<file path="src/rtl/lane_unstriping_fifo.sv">
// Two-lane receive merger: each byte lane is buffered in its own FIFO and the
// lanes are popped alternately (0,1,0,1,...) into a registered valid/ready output.
module lane_unstriping_fifo #(
  parameter int DATA_W = 8,
  parameter int DEPTH  = 4
) (
  input  logic              clk_2f,
  input  logic              reset,
  input  logic [DATA_W-1:0] data_in_0,
  input  logic              valid_in_0,
  input  logic [DATA_W-1:0] data_in_1,
  input  logic              valid_in_1,
  input  logic              ready_out,
  output logic [DATA_W-1:0] data_out,
  output logic              valid_out,
  output logic              fifo_full_0,
  output logic              fifo_full_1,
  output logic              fifo_empty_0,
  output logic              fifo_empty_1,
  output logic              lane_sel,
  output logic              overflow_err
);

  localparam int            AW       = (DEPTH > 1) ? $clog2(DEPTH) : 1;
  localparam logic [AW:0]   FULL_CNT = (AW+1)'(DEPTH);
  localparam logic [AW:0]   CNT_ONE  = (AW+1)'(1);
  localparam logic [AW-1:0] PTR_ONE  = AW'(1);

  typedef enum logic {
    WAIT0 = 1'b0,
    WAIT1 = 1'b1
  } state_t;

  state_t state, state_nxt;

  logic [DATA_W-1:0] mem [2][DEPTH];
  logic [AW-1:0]     wr_ptr [2];
  logic [AW-1:0]     rd_ptr [2];
  logic [AW:0]       count  [2];

  logic [DATA_W-1:0] lane_data [2];
  logic [1:0]        lane_valid;
  logic [1:0]        full, empty, pop, push, drop;
  logic [DATA_W-1:0] head_data;
  logic              free;

  always_comb begin
    lane_data[0] = data_in_0;
    lane_data[1] = data_in_1;
    lane_valid   = {valid_in_1, valid_in_0};
    for (int i = 0; i < 2; i++) begin
      full[i]  = (count[i] == FULL_CNT);
      empty[i] = (count[i] == '0);
    end
  end

  assign free = !valid_out || ready_out;

  // Merger: the selected lane is the only one ever popped, so the lanes never reorder.
  always_comb begin
    // NOTE: every output of this block gets a default first so no path can infer a latch.
    state_nxt = state;
    pop       = '0;
    case (state)
      WAIT0: if (free && !empty[0]) begin
        pop[0]    = 1'b1;
        state_nxt = WAIT1;
      end
      WAIT1: if (free && !empty[1]) begin
        pop[1]    = 1'b1;
        state_nxt = WAIT0;
      end
    endcase
  end

  // A full lane still accepts a byte when its head leaves in the same cycle.
  always_comb begin
    for (int i = 0; i < 2; i++) begin
      push[i] = lane_valid[i] && (!full[i] || pop[i]);
      drop[i] = lane_valid[i] && full[i] && !pop[i];
    end
    head_data = (state == WAIT1) ? mem[1][rd_ptr[1]] : mem[0][rd_ptr[0]];
  end

  // NOTE: storage has no reset; the cleared pointers and counts make stale contents unreachable.
  always_ff @(posedge clk_2f) begin
    for (int i = 0; i < 2; i++) begin
      if (push[i]) mem[i][wr_ptr[i]] <= lane_data[i];
    end
  end

  // NOTE: registered state is updated only with non-blocking assignments.
  always_ff @(posedge clk_2f or negedge reset) begin
    if (!reset) begin
      for (int i = 0; i < 2; i++) begin
        wr_ptr[i] <= '0;
        rd_ptr[i] <= '0;
        count[i]  <= '0;
      end
    end else begin
      for (int i = 0; i < 2; i++) begin
        if (push[i]) wr_ptr[i] <= wr_ptr[i] + PTR_ONE;
        if (pop[i])  rd_ptr[i] <= rd_ptr[i] + PTR_ONE;
        case ({push[i], pop[i]})
          2'b10:   count[i] <= count[i] + CNT_ONE;
          2'b01:   count[i] <= count[i] - CNT_ONE;
          default: count[i] <= count[i];
        endcase
      end
    end
  end

  always_ff @(posedge clk_2f or negedge reset) begin
    if (!reset) begin
      state        <= WAIT0;
      data_out     <= '0;
      valid_out    <= 1'b0;
      overflow_err <= 1'b0;
    end else begin
      state <= state_nxt;
      if (free) begin
        if (|pop) begin
          data_out  <= head_data;
          valid_out <= 1'b1;
        end else begin
          valid_out <= 1'b0;
        end
      end
      if (|drop) overflow_err <= 1'b1;
    end
  end

  assign lane_sel     = (state == WAIT1);
  assign fifo_full_0  = full[0];
  assign fifo_full_1  = full[1];
  assign fifo_empty_0 = empty[0];
  assign fifo_empty_1 = empty[1];

endmodule
</file>
<file path="config.mk">
export PLATFORM = asap7
export DESIGN_NAME = lane_unstriping_fifo
export DESIGN_NICKNAME = d
export VERILOG_FILES = /design/src/rtl/lane_unstriping_fifo.sv
export SDC_FILE = /design/constraint.sdc
export NUM_CORES = 1
export LEC_CHECK = 0
export BUFFER_PORTS_ARGS = -buffer_cell BUFx2_ASAP7_75t_R
export CORE_MARGIN = 1
export CORE_UTILIZATION = 30
export CORNER = BC
export DETAILED_ROUTE_END_ITERATION = 10
export PLACE_DENSITY = 0.52
export REMOVE_ABC_BUFFERS = 1
export SLEW_MARGIN = 20
export SYNTH_ARGS = -nofsm -noshare
export SYNTH_HDL_FRONTEND = slang
export SYNTH_SLANG_ARGS = --single-unit
</file>
<file path="constraint.sdc">
# times in ps, capacitances in fF
create_clock -name clk_2f -period 174 [get_ports clk_2f]
set_input_delay 34.8 -clock clk_2f [delete_from_list [all_inputs] [get_ports clk_2f]]
set_output_delay 34.8 -clock clk_2f [all_outputs]
set_load 5 [all_outputs]
</file>
==> results.yml, run 1 <==
sta:
  report.final.setup_viol: 77
  final.setup.worst_slack_ps: -18.2
  finalHoldViolCount: 0
  fin_skew_ps: 3.03
  tightestPinTransition_ps: 87.2
  slew_headroom_pct: 72.8
  layout_min_cycle_time_ps: 192
  layout_worst_path_cycle_share_pct: 110
  report.final.slew_viol_count: 0
  unrepaired_setup_endpoints_after_global_routing: "true"
  timing.fmax_ghz: 5.20
power:
  power_frac_clock_pct: 10.7
  cellLeakagePower_nw: 46.3
  power.net_switching_w: 0.00185
  p_sw_share_pct: 36.1
  combinationalPowerShare_pct: 56.2
  seq_power_share_pct: 33.1
  vdd_drop_max_v: 0.0119
  power-per-cell-area_nw_per_um2: 64000
  power.internal_w: 0.00328
  post-layout-total-power_w: 0.00514
finish:
  finish.net_count: 628
  area_growth_syn_to_layout_pct: 22.0
  postLayoutCellArea_um2: 80.2
  instances_no_fill: 720
  final_layout_size_suffix_gt1_share_pct: 39.9
  insertedDiodeCount: 0
  num-fill-cells: 1025
place:
  detailed_place.area_um2: 72.6
  dp_slack_ps: -7.61
  numPortBuffers: 35
  dp_cells: 671
  place_congestion: 0.557
  detailed_place_hpwl_um: 952
detailed_routing:
  drt-total-wl_um: 1380
  antenna_left: 0
  remaining_drc_errors: 0
  wire_per_inst_um: 1.91
  initialDrtViolationCount: 109
  firstDrtPassIters: 4
  total_via_count_in_the_routed_design: 4688
  post_drt_via_cell_ratio: 6.51
logic_synthesis:
  synth.largest_area_cell: "DFFHQNx1"
  yosysMostFrequentCell: "INVx1"
  postSynthAreaPerCell_um2: 0.131
  yosys-top-cells-area: "DFFHQNx1, DFFASRHQNx1, OA21x2"
  synth-xor-area-share_pct: 2.46
  synthSimpleGateAreaFrac_pct: 21.9
  async_reset_ff_share_pct: 28.1
  yosysWarningCount: 1
  synth-seq-cells: 89
  synthesis.instances: 503
  synth_compound_gate_area_share_pct: 22.0
  synth_comb_area_leader: "compound AO/OA/AOI/OAI gates"
  yosysUniqueCellTypes: 34
  syn_area_um2: 65.7
  dominantRegCellSynth: "DFFHQNx1"
  synthAdderAreaFrac_pct: 0
  post_synth_most_frequent_cells: "INVx1, DFFHQNx1, OA21x2"
  synth_top_cell_area_share_pct: 28.4
  yosysSeqAreaShare_pct: 42.8
grt:
  total_track_usage_pct: 5.79
  first_global_vias: 4184
  grt_max_degree: 33
  first_pass_grt_wire_length_um: 2120
  overflow: 0
die:
  floorplan.die_area_um2: 282
  core_um2: 215
  initial_cell_density_of_the_core_pct: 30.6
  chipHeight_um: 16.8
  floorplan.io_pins: 36
  placement_rows: 54
  die_x_um: 16.8
clock_network:
  tritoncts_clock_tree: "done"
  numCtsBuffers: 9
  number_of_h_tree_levels: 3
  cts-root-to-sink-buffers: 2
  cts_root_buf: "BUFx4"
  cts.clk_slew.worst_paths_ps: 21
  tritoncts_num_sinks: 89
  clock_latency_ps: 50
worst_setup_path:
  slowest_delay_ps: 45
  setup.worst_path.class: "reg2out"
  critical_path_required_ps: 139
  cp-start-kind: "flop"
  crit_start: "count[4]$_DFFE_PN0P_"
  critical_path.endpoint_type: "output port"
  worst_path_maximum_fanout: 2
  critical_path_arrival_ps: 157
  crit_path_frequent_cell: "BUFx6f"
  timing.rr.start: "count[0]$_DFFE_PN0P_"
  cells_along_the_critical_path: "BUFx3, AND3x4, BUFx6f, BUFx6f"
  slowest_stage: "DFFASRHQNx1"
outcome:
  violations_in_the_final_reports: "negative setup slack"
  outcome: "finished with violations"
min_path:
  holdCritPathClass: "in2async"
run:
  max_cap_violations: 0
==> layout make-up <==
type	instances	area (µm²)	share of cell area, %
inverters	86	3.79	4.73
tie cells	25	1.09	1.36
flip-flops and latches	89	28.1	35.1
well taps	108	3.15	3.93
clock buffers	12	1.66	2.07
repair buffers	100	9.96	12.4
multi-input cells	296	32.0	39.9
clock inverters	4	0.379	0.473
==> layer usage <==
layer	routed length [µm]	global-route usage, %	vias up	share of wire [%]
M7	0	0	-	0
M6	0	0	0	0
M5	24	0.980	0	1.7
M4	91	2.02	32	6.6
M3	678	11.1	209	49
M2	581	14.2	2553	42
M1	-	-	1894	-
==> cells by family after synthesis <==
logic type                Yosys count
and+or+nand+nor                   152
AOI/OAI and AO/OA                 132
buffers and inverters             119
DFF                                89
xor gates and xnor gates           10
other                               1
==> stage by stage <==
stage / utilization, % / setup TNS (ps) / hold WS [ps]
floorplan: - / -4302 / 17.9
global placement: 33.8 / -346 / 45.0
detailed placement: 33.8 / -367 / 45.1
CTS: 35.7 / -470 / 0.307
global route: 37.3 / -840 / 6.07
finish: 37.3 / -527 / 6.08
==> power groups by stage <==
stage | Clock (W) | Sequential (W) | Combinational [W]
floorplan | 0 | 0.00185 | 0.00190
global placement | 0 | 0.00173 | 0.00250
detailed placement | 0 | 0.00173 | 0.00252
CTS | 0.000557 | 0.00170 | 0.00269
global route | 0.000577 | 0.00172 | 0.00300
finish | 0.000549 | 0.00170 | 0.00289
==> timing repair <==
item | in CTS | in global routing
cloned | 1 | 4
setup buffers | 10 | 17
hold endpoints to repair | 25 | 1
resized for setup | 32 | 26
pin swaps | 8 | 27
endpoints found under the setup margin | 81 | 84
hold buffers | 1 | 1
==> worst max-delay path, delay by kind of cell (launching register included) <==
kind          cells  cell delay (ps)
buf+inv           3               42
flops             1               45
simple gates      1               20
==> cell usage in the layout, fill, tap and decap left out, types with 2 or more instances in the layout <==
master and instances:
OA21x2 52, NAND2x2 4, AO32x1 9, INVx6 2, INVx1 84, OR4x1 34, OA211x2 18, NOR2x1 4
INVx3 2, NOR2x2 3, OAI21x1 4, BUFx2 32, DFFHQNx1 64, OR3x1 13, BUFx6f 25, XNOR2x2 9
BUFx3 42, AND3x1 33, TIEHIx1 25, AO21x2 10, NOR3x2 6, AND3x4 2, DFFASRHQNx1 25, AO221x1 2
AO21x1 25, OA222x2 8, NAND2x1 41, OR2x2 4, AND2x2 7, BUFx4 9, INVx2 2
==> path summary, 6_finish.rpt <==
kind / cells past startpoint / slack, ps / endpoint
setup / recovery: 4 / -18 / fifo_empty_0
hold / removal: 2 / 6 / count[1]$_DFFE_PN0P_
setup reg to reg: 6 / -13 / mem[0][51]$_DFFE_PP_
hold reg to reg: 2 / 45 / mem[0][1]$_DFFE_PP_
max in group asynchronous: 2 / 147 / data_out[4]$_DFFE_PN0P_
min in group clk_2f: 3 / 8 / mem[0][25]$_DFFE_PP_
==> flip-flops by register name, indices dropped and copies added (netlist names) <==
register,flops
mem,64
data_out,8
count,6
rd_ptr,4
wr_ptr,4
lane_sel,1
overflow_err,1
valid_out,1
Note: power is estimated with default switching activity, not from simulation.
==> run 2, diff against run 1 <==
Settings changed: SKIP_CTS_REPAIR_TIMING from default to 1.
==> run 2 against run 1 <==
Effect of this change:
- sequential power about the same
- clock-buffer cell count stayed put
- the run still ends with negative setup slack unresolved
- die area stayed put
- worst setup slack got worse by 1.5 ps
- critical path type unchanged
- via count is 0.41% higher
- non-clock buffer count decreased by 3
- flip-flop and latch count unchanged
- largest power group unchanged
- register-to-register slack gained 2 ps
==> results.yml, run 2 (synthesized netlist as in run 1, its figures left out) <==
place:
  detailed_place_hpwl_um: 952
  place_congestion: 0.557
  dp_slack_ps: -7.61
  numPortBuffers: 35
worst_setup_path:
  timing.critical_path.buf_inv: 2
  regToRegSetupSlack_ps: -11
  critical_path_arrival_ps: 159
  worst_path_maximum_fanout: 5
  slowest_delay_ps: 46
  slowest_stage: "DFFASRHQNx1"
  cp-start-kind: "flop"
  cells_along_the_critical_path: "BUFx3, AND3x4, BUFx6f"
  setup.worst_path.class: "reg2out"
  critical_path.endpoint_type: "output port"
  critical-path-top-delay-family: "flip-flops"
  critical_path_required_ps: 139
finish:
  most-common-layout-cells: "INVx1, DFFHQNx1, OA21x2, NAND2x1, BUFx3"
  area_growth_syn_to_layout_pct: 22.1
  insertedDiodeCount: 0
  largest_register_ffs: 64
  utilization_pct: 37.3
  leading_cell_type_in_the_layout_fill_and_taps_excluded: "INVx1"
  finish.net_count: 626
  final_layout_size_suffix_gt1_share_pct: 39.7
sta:
  report.final.slew_viol_count: 0
  unrepaired_setup_endpoints_after_global_routing: "true"
  report.final.setup_viol: 54
  fin_skew_ps: 3.21
  final.setup.worst_slack_ps: -19.7
  timing.fmax_ghz: 5.16
  tightestPinTransition_ps: 87.6
  layout_worst_path_cycle_share_pct: 111
  slew_headroom_pct: 72.6
  layout_min_cycle_time_ps: 194
  finalHoldViolCount: 0
die:
  placement_rows: 54
  floorplan.die_area_um2: 282
  core_um2: 215
  chipHeight_um: 16.8
  initial_cell_density_of_the_core_pct: 30.6
  die_x_um: 16.8
  floorplan.io_pins: 36
clock_network:
  cts_root_buf: "BUFx4"
  tritoncts_clock_tree: "done"
  tritoncts_num_sinks: 89
  cts.clk_slew.worst_paths_ps: 21
  cts-root-to-sink-buffers: 2
  numCtsBuffers: 9
  number_of_h_tree_levels: 3
  clock_latency_ps: 50
run:
  max_cap_violations: 0
outcome:
  outcome: "finished with violations"
  violations_in_the_final_reports: "negative setup slack"
power:
  vdd_drop_max_v: 0.0120
  power-per-cell-area_nw_per_um2: 63800
  cellLeakagePower_nw: 46.4
detailed_routing:
  post_drt_via_cell_ratio: 6.56
  initialDrtViolationCount: 117
  wire_per_inst_um: 1.94
  total_via_count_in_the_routed_design: 4707
  remaining_drc_errors: 0
  drt-total-wl_um: 1390
  antenna_left: 0
  firstDrtPassIters: 4
grt:
  overflow: 0
  first_global_vias: 4078
  first_pass_grt_wire_length_um: 2060
  grt_max_degree: 33
  total_track_usage_pct: 5.63
min_path:
  holdCritPathClass: "in2async"
## run 2: power breakdown
group	leakage [nW]	switching [W]	internal [W]
logic	32.1	0.00134	0.00153
registers	12.6	0.000230	0.00147
clock network	1.71	0.000287	0.000263
total	46.4	0.00186	0.00326
## run 2: area by class of cell
type	instances	area (µm²)
fill	1022	135
multi-input combinational	297	32.3
timing repair buffer	97	9.77
tie	25	1.09
tap	108	3.15
clock inverter	4	0.379
inverter	86	3.79
sequential	89	28.1
clock buffer	12	1.66
## run 2: metal layers
layer,routed length (µm),track usage (%),share of wire (%),vias to the layer above
M7,0,0,0,-
M6,0,0,0,0
M2,580,13.8,42,2573
M3,698,10.7,50,212
M5,22,0.980,1.6,0
M4,91,2.02,6.5,31
M1,-,-,-,1891
## run 2: final timing paths
kind,startpoint,endpoint,cells after the start
max,count[0]$_DFFE_PN0P_,fifo_empty_1,3
min,reset,count[1]$_DFFE_PN0P_,2
max reg2reg,count[1]$_DFFE_PN0P_,mem[0][36]$_DFFE_PP_,6
min reg2reg,mem[0][6]$_DFFE_PP_,mem[0][6]$_DFFE_PP_,2
max in group asynchronous,reset,data_out[4]$_DFFE_PN0P_,2
min in group clk_2f,data_in_0[1],mem[0][25]$_DFFE_PP_,3
## run 2: stage by stage
step / power, W / TNS [ps] / hold WS [ps] / cells / cell area [µm²]
after floorplan: 0.00375 / -4302 / 17.9 / 494 / 63.5
after global placement: 0.00424 / -346 / 45.0 / 671 / 72.6
after detailed placement: 0.00425 / -367 / 45.1 / 671 / 72.6
after CTS: 0.00479 / -441 / -4.35 / 687 / 74.7
after global routing: 0.00527 / -493 / 6.07 / 718 / 80.2
final: 0.00512 / -240 / 6.94 / 718 / 80.2
## run 2: worst register-to-register path: cells and delay by family (launching register included)
family | cells | stage delay (ps)
compound gates | 2 | 53
buf+inv | 2 | 40
flops | 1 | 46
simple gates | 2 | 38
==> run 3, diff against run 2 <==
Settings changed: ABC_AREA from default to 1.
==> run 3 against run 2 <==
Effect of this change:
- the flow still finishes with violations (negative setup slack)
- register-to-register slack got worse by 17 ps
- first-iteration DRC count shrank 74%
- largest cell class unchanged
- sequential power up 2%
- clock-buffer cell count fell by 3
- clock power down 9.1%
- critical path depth stayed put
- largest power group unchanged
- core utilization increased by 1.5 points
==> results.yml, run 3 <==
finish:
  instances_no_fill: 740
  final_layout_size_suffix_gt1_share_pct: 31.7
  regArea_um2: 28.1
  most-common-layout-cells: "OAI21x1, INVx1, DFFHQNx1, AO21x1, BUFx3"
  finish.net_count: 646
  num-fill-cells: 1119
  leading_cell_type_in_the_layout_fill_and_taps_excluded: "OAI21x1"
  largest_register_ffs: 64
  multi_input_comb_area_um2: 35.3
  area_growth_syn_to_layout_pct: 27.3
  insertedDiodeCount: 0
clock_network:
  tritoncts_num_sinks: 89
  clock_latency_ps: 52
  cts_root_buf: "BUFx4"
  number_of_h_tree_levels: 3
  cts.clk_slew.worst_paths_ps: 25
  numCtsBuffers: 9
  tritoncts_clock_tree: "done"
  cts-root-to-sink-buffers: 2
run:
  max_cap_violations: 0
worst_setup_path:
  timing.rr.start: "count[1]$_DFFE_PN0P_"
  worst_r2r_path_depth: 9
  critical_path_required_ps: 139
  setup.worst_path.class: "reg2out"
  capturing_point_of_the_worst_reg2reg_path: "wr_ptr[1]$_DFFE_PN0P_"
  cp-start-kind: "flop"
  critical_path_arrival_ps: 169
  critical_path.endpoint_type: "output port"
  worst_path_maximum_fanout: 18
  regToRegSetupSlack_ps: -28
detailed_routing:
  firstDrtPassIters: 2
  antenna_left: 0
  post_drt_via_cell_ratio: 5.94
  total_via_count_in_the_routed_design: 4392
  initialDrtViolationCount: 30
  remaining_drc_errors: 0
  wire_per_inst_um: 1.76
  drt-total-wl_um: 1300
logic_synthesis:
  synthSimpleGateAreaFrac_pct: 18.5
  yosysMostFrequentCell: "OAI21x1"
  synth_top_cell_area_share_pct: 27.6
  postSynthAreaPerCell_um2: 0.137
  synthAdderAreaFrac_pct: 0
  yosysUniqueCellTypes: 30
  synth_comb_area_leader: "compound AO/OA/AOI/OAI gates"
  async_reset_ff_share_pct: 28.1
  yosysSeqAreaShare_pct: 41.6
  synth-xor-area-share_pct: 3.08
  syn_area_um2: 67.7
  yosysWarningCount: 1
  post_synth_most_frequent_cells: "OAI21x1, INVx1, DFFHQNx1"
  synth_compound_gate_area_share_pct: 28.1
  synth.largest_area_cell: "DFFHQNx1"
  yosys-top-cells-area: "DFFHQNx1, OAI21x1, DFFASRHQNx1"
  dominantRegCellSynth: "DFFHQNx1"
  synth-seq-cells: 89
  synthesis.instances: 494
min_path:
  holdCritPathClass: "in2reg"
  hold-path-cell-count: 3
  whs_endpoint: "mem[0][22]$_DFFE_PP_"
  hold_start: "data_in_0[6]"
sta:
  slew_headroom_pct: 72.0
  hold-worst-slack_ps: 2.71
  final.setup.worst_slack_ps: -29.3
  setup_tns_ps: -1276
  layout_min_cycle_time_ps: 203
  timing.fmax_ghz: 4.92
  report.final.setup_viol: 86
  layout_worst_path_cycle_share_pct: 117
  report.final.slew_viol_count: 0
  fin_skew_ps: 4.63
  finalHoldViolCount: 0
  unrepaired_setup_endpoints_after_global_routing: "true"
  tightestPinTransition_ps: 89.7
die:
  placement_rows: 55
  floorplan.io_pins: 36
  initial_cell_density_of_the_core_pct: 30.5
  chipHeight_um: 17.0
  floorplan.die_area_um2: 290
  die_x_um: 17.0
  core_um2: 222
grt:
  first_global_vias: 4154
  grt_max_degree: 26
  total_track_usage_pct: 5.50
  overflow: 0
  first_pass_grt_wire_length_um: 2000
power:
  vdd_drop_max_v: 0.0114
  cellLeakagePower_nw: 49.6
  power-per-cell-area_nw_per_um2: 63500
outcome:
  outcome: "finished with violations"
  violations_in_the_final_reports: "negative setup slack"
place:
  detailed_place_hpwl_um: 943
  dp_cells: 692
  place_congestion: 0.529
  dp_slack_ps: -10.8
  numPortBuffers: 35
run 3: cell count changes after synthesis, sizes merged, moves of 13 or more:
cell,change
AND3,-31
NAND2,+27
OA211,-17
OAI22,+15
OA21,-52
NOR2,+31
OAI21,+97
AO21,+15
OR3,-13
BUF,-13
OR4,-33
run 3: cell families after synthesis:
| kind of cell | count (synthesis) |
|---|---|
| simple gates | 124 |
| buf+inv | 96 |
| compound gates | 171 |
| other cells | 1 |
| flops | 89 |
| xor+xnor | 13 |
run 3: cell type report:
cell class	count	area share [%]
inverters	76	4.03
repair buffers	116	14.3
multi-input cells	308	41.0
well taps	110	3.72
tie cells	25	1.27
flip-flops and latches	89	32.7
clock buffers	9	1.07
clock inverters	7	1.93
run 3: routing by layer:
layer	vias to the layer above	part of all wire [%]	wire (µm)	GRT usage, %
M1	1823	-	-	-
M2	2422	40	520	12.2
M3	111	53	693	11.5
M4	36	5.0	65	2.00
M5	0	1.8	23	1.06
M6	0	0	0	0
M7	-	0	0	0
run 3: through the flow:
step	util [%]	total power, W	cell area, µm²
3_3_place_gp	34.6	0.00459	77.0
4_1_cts	35.8	0.00511	79.5
6_report	38.8	0.00547	86.2
2_1_floorplan	-	0.00394	66.3
3_5_place_dp	34.6	0.00463	77.0
5_1_grt	38.8	0.00568	86.2
run 3: critical path, stage by stage, from the launching register on:
cell	delay, ps
DFFASRHQNx1	53
INVx2	15
BUFx6f	22
BUFx3	22
run 3: how the worst max path moves through the flow:
stage	from	endpoint	slack, ps	depth (start not counted)
floorplan	lane_sel$_DFF_PN0_	mem[0][32]$_DFFE_PP_	-103	7
global placement	ready_out	count[3]$_DFFE_PN0P_	-9	8
detailed placement	valid_out$_DFFE_PN0P_	count[3]$_DFFE_PN0P_	-11	7
CTS	lane_sel$_DFF_PN0_	lane_sel	-52	3
global route	count[0]$_DFFE_PN0P_	fifo_full_1	-37	4
finish	lane_sel$_DFF_PN0_	lane_sel	-29	3
run 3: power by group:
part           internal [W]  leakage, nW  switching (W)
Clock              0.000168         1.41       0.000332
Sequential          0.00146         13.0       0.000272
Combinational       0.00149         35.2        0.00174
Total               0.00312         49.6        0.00235
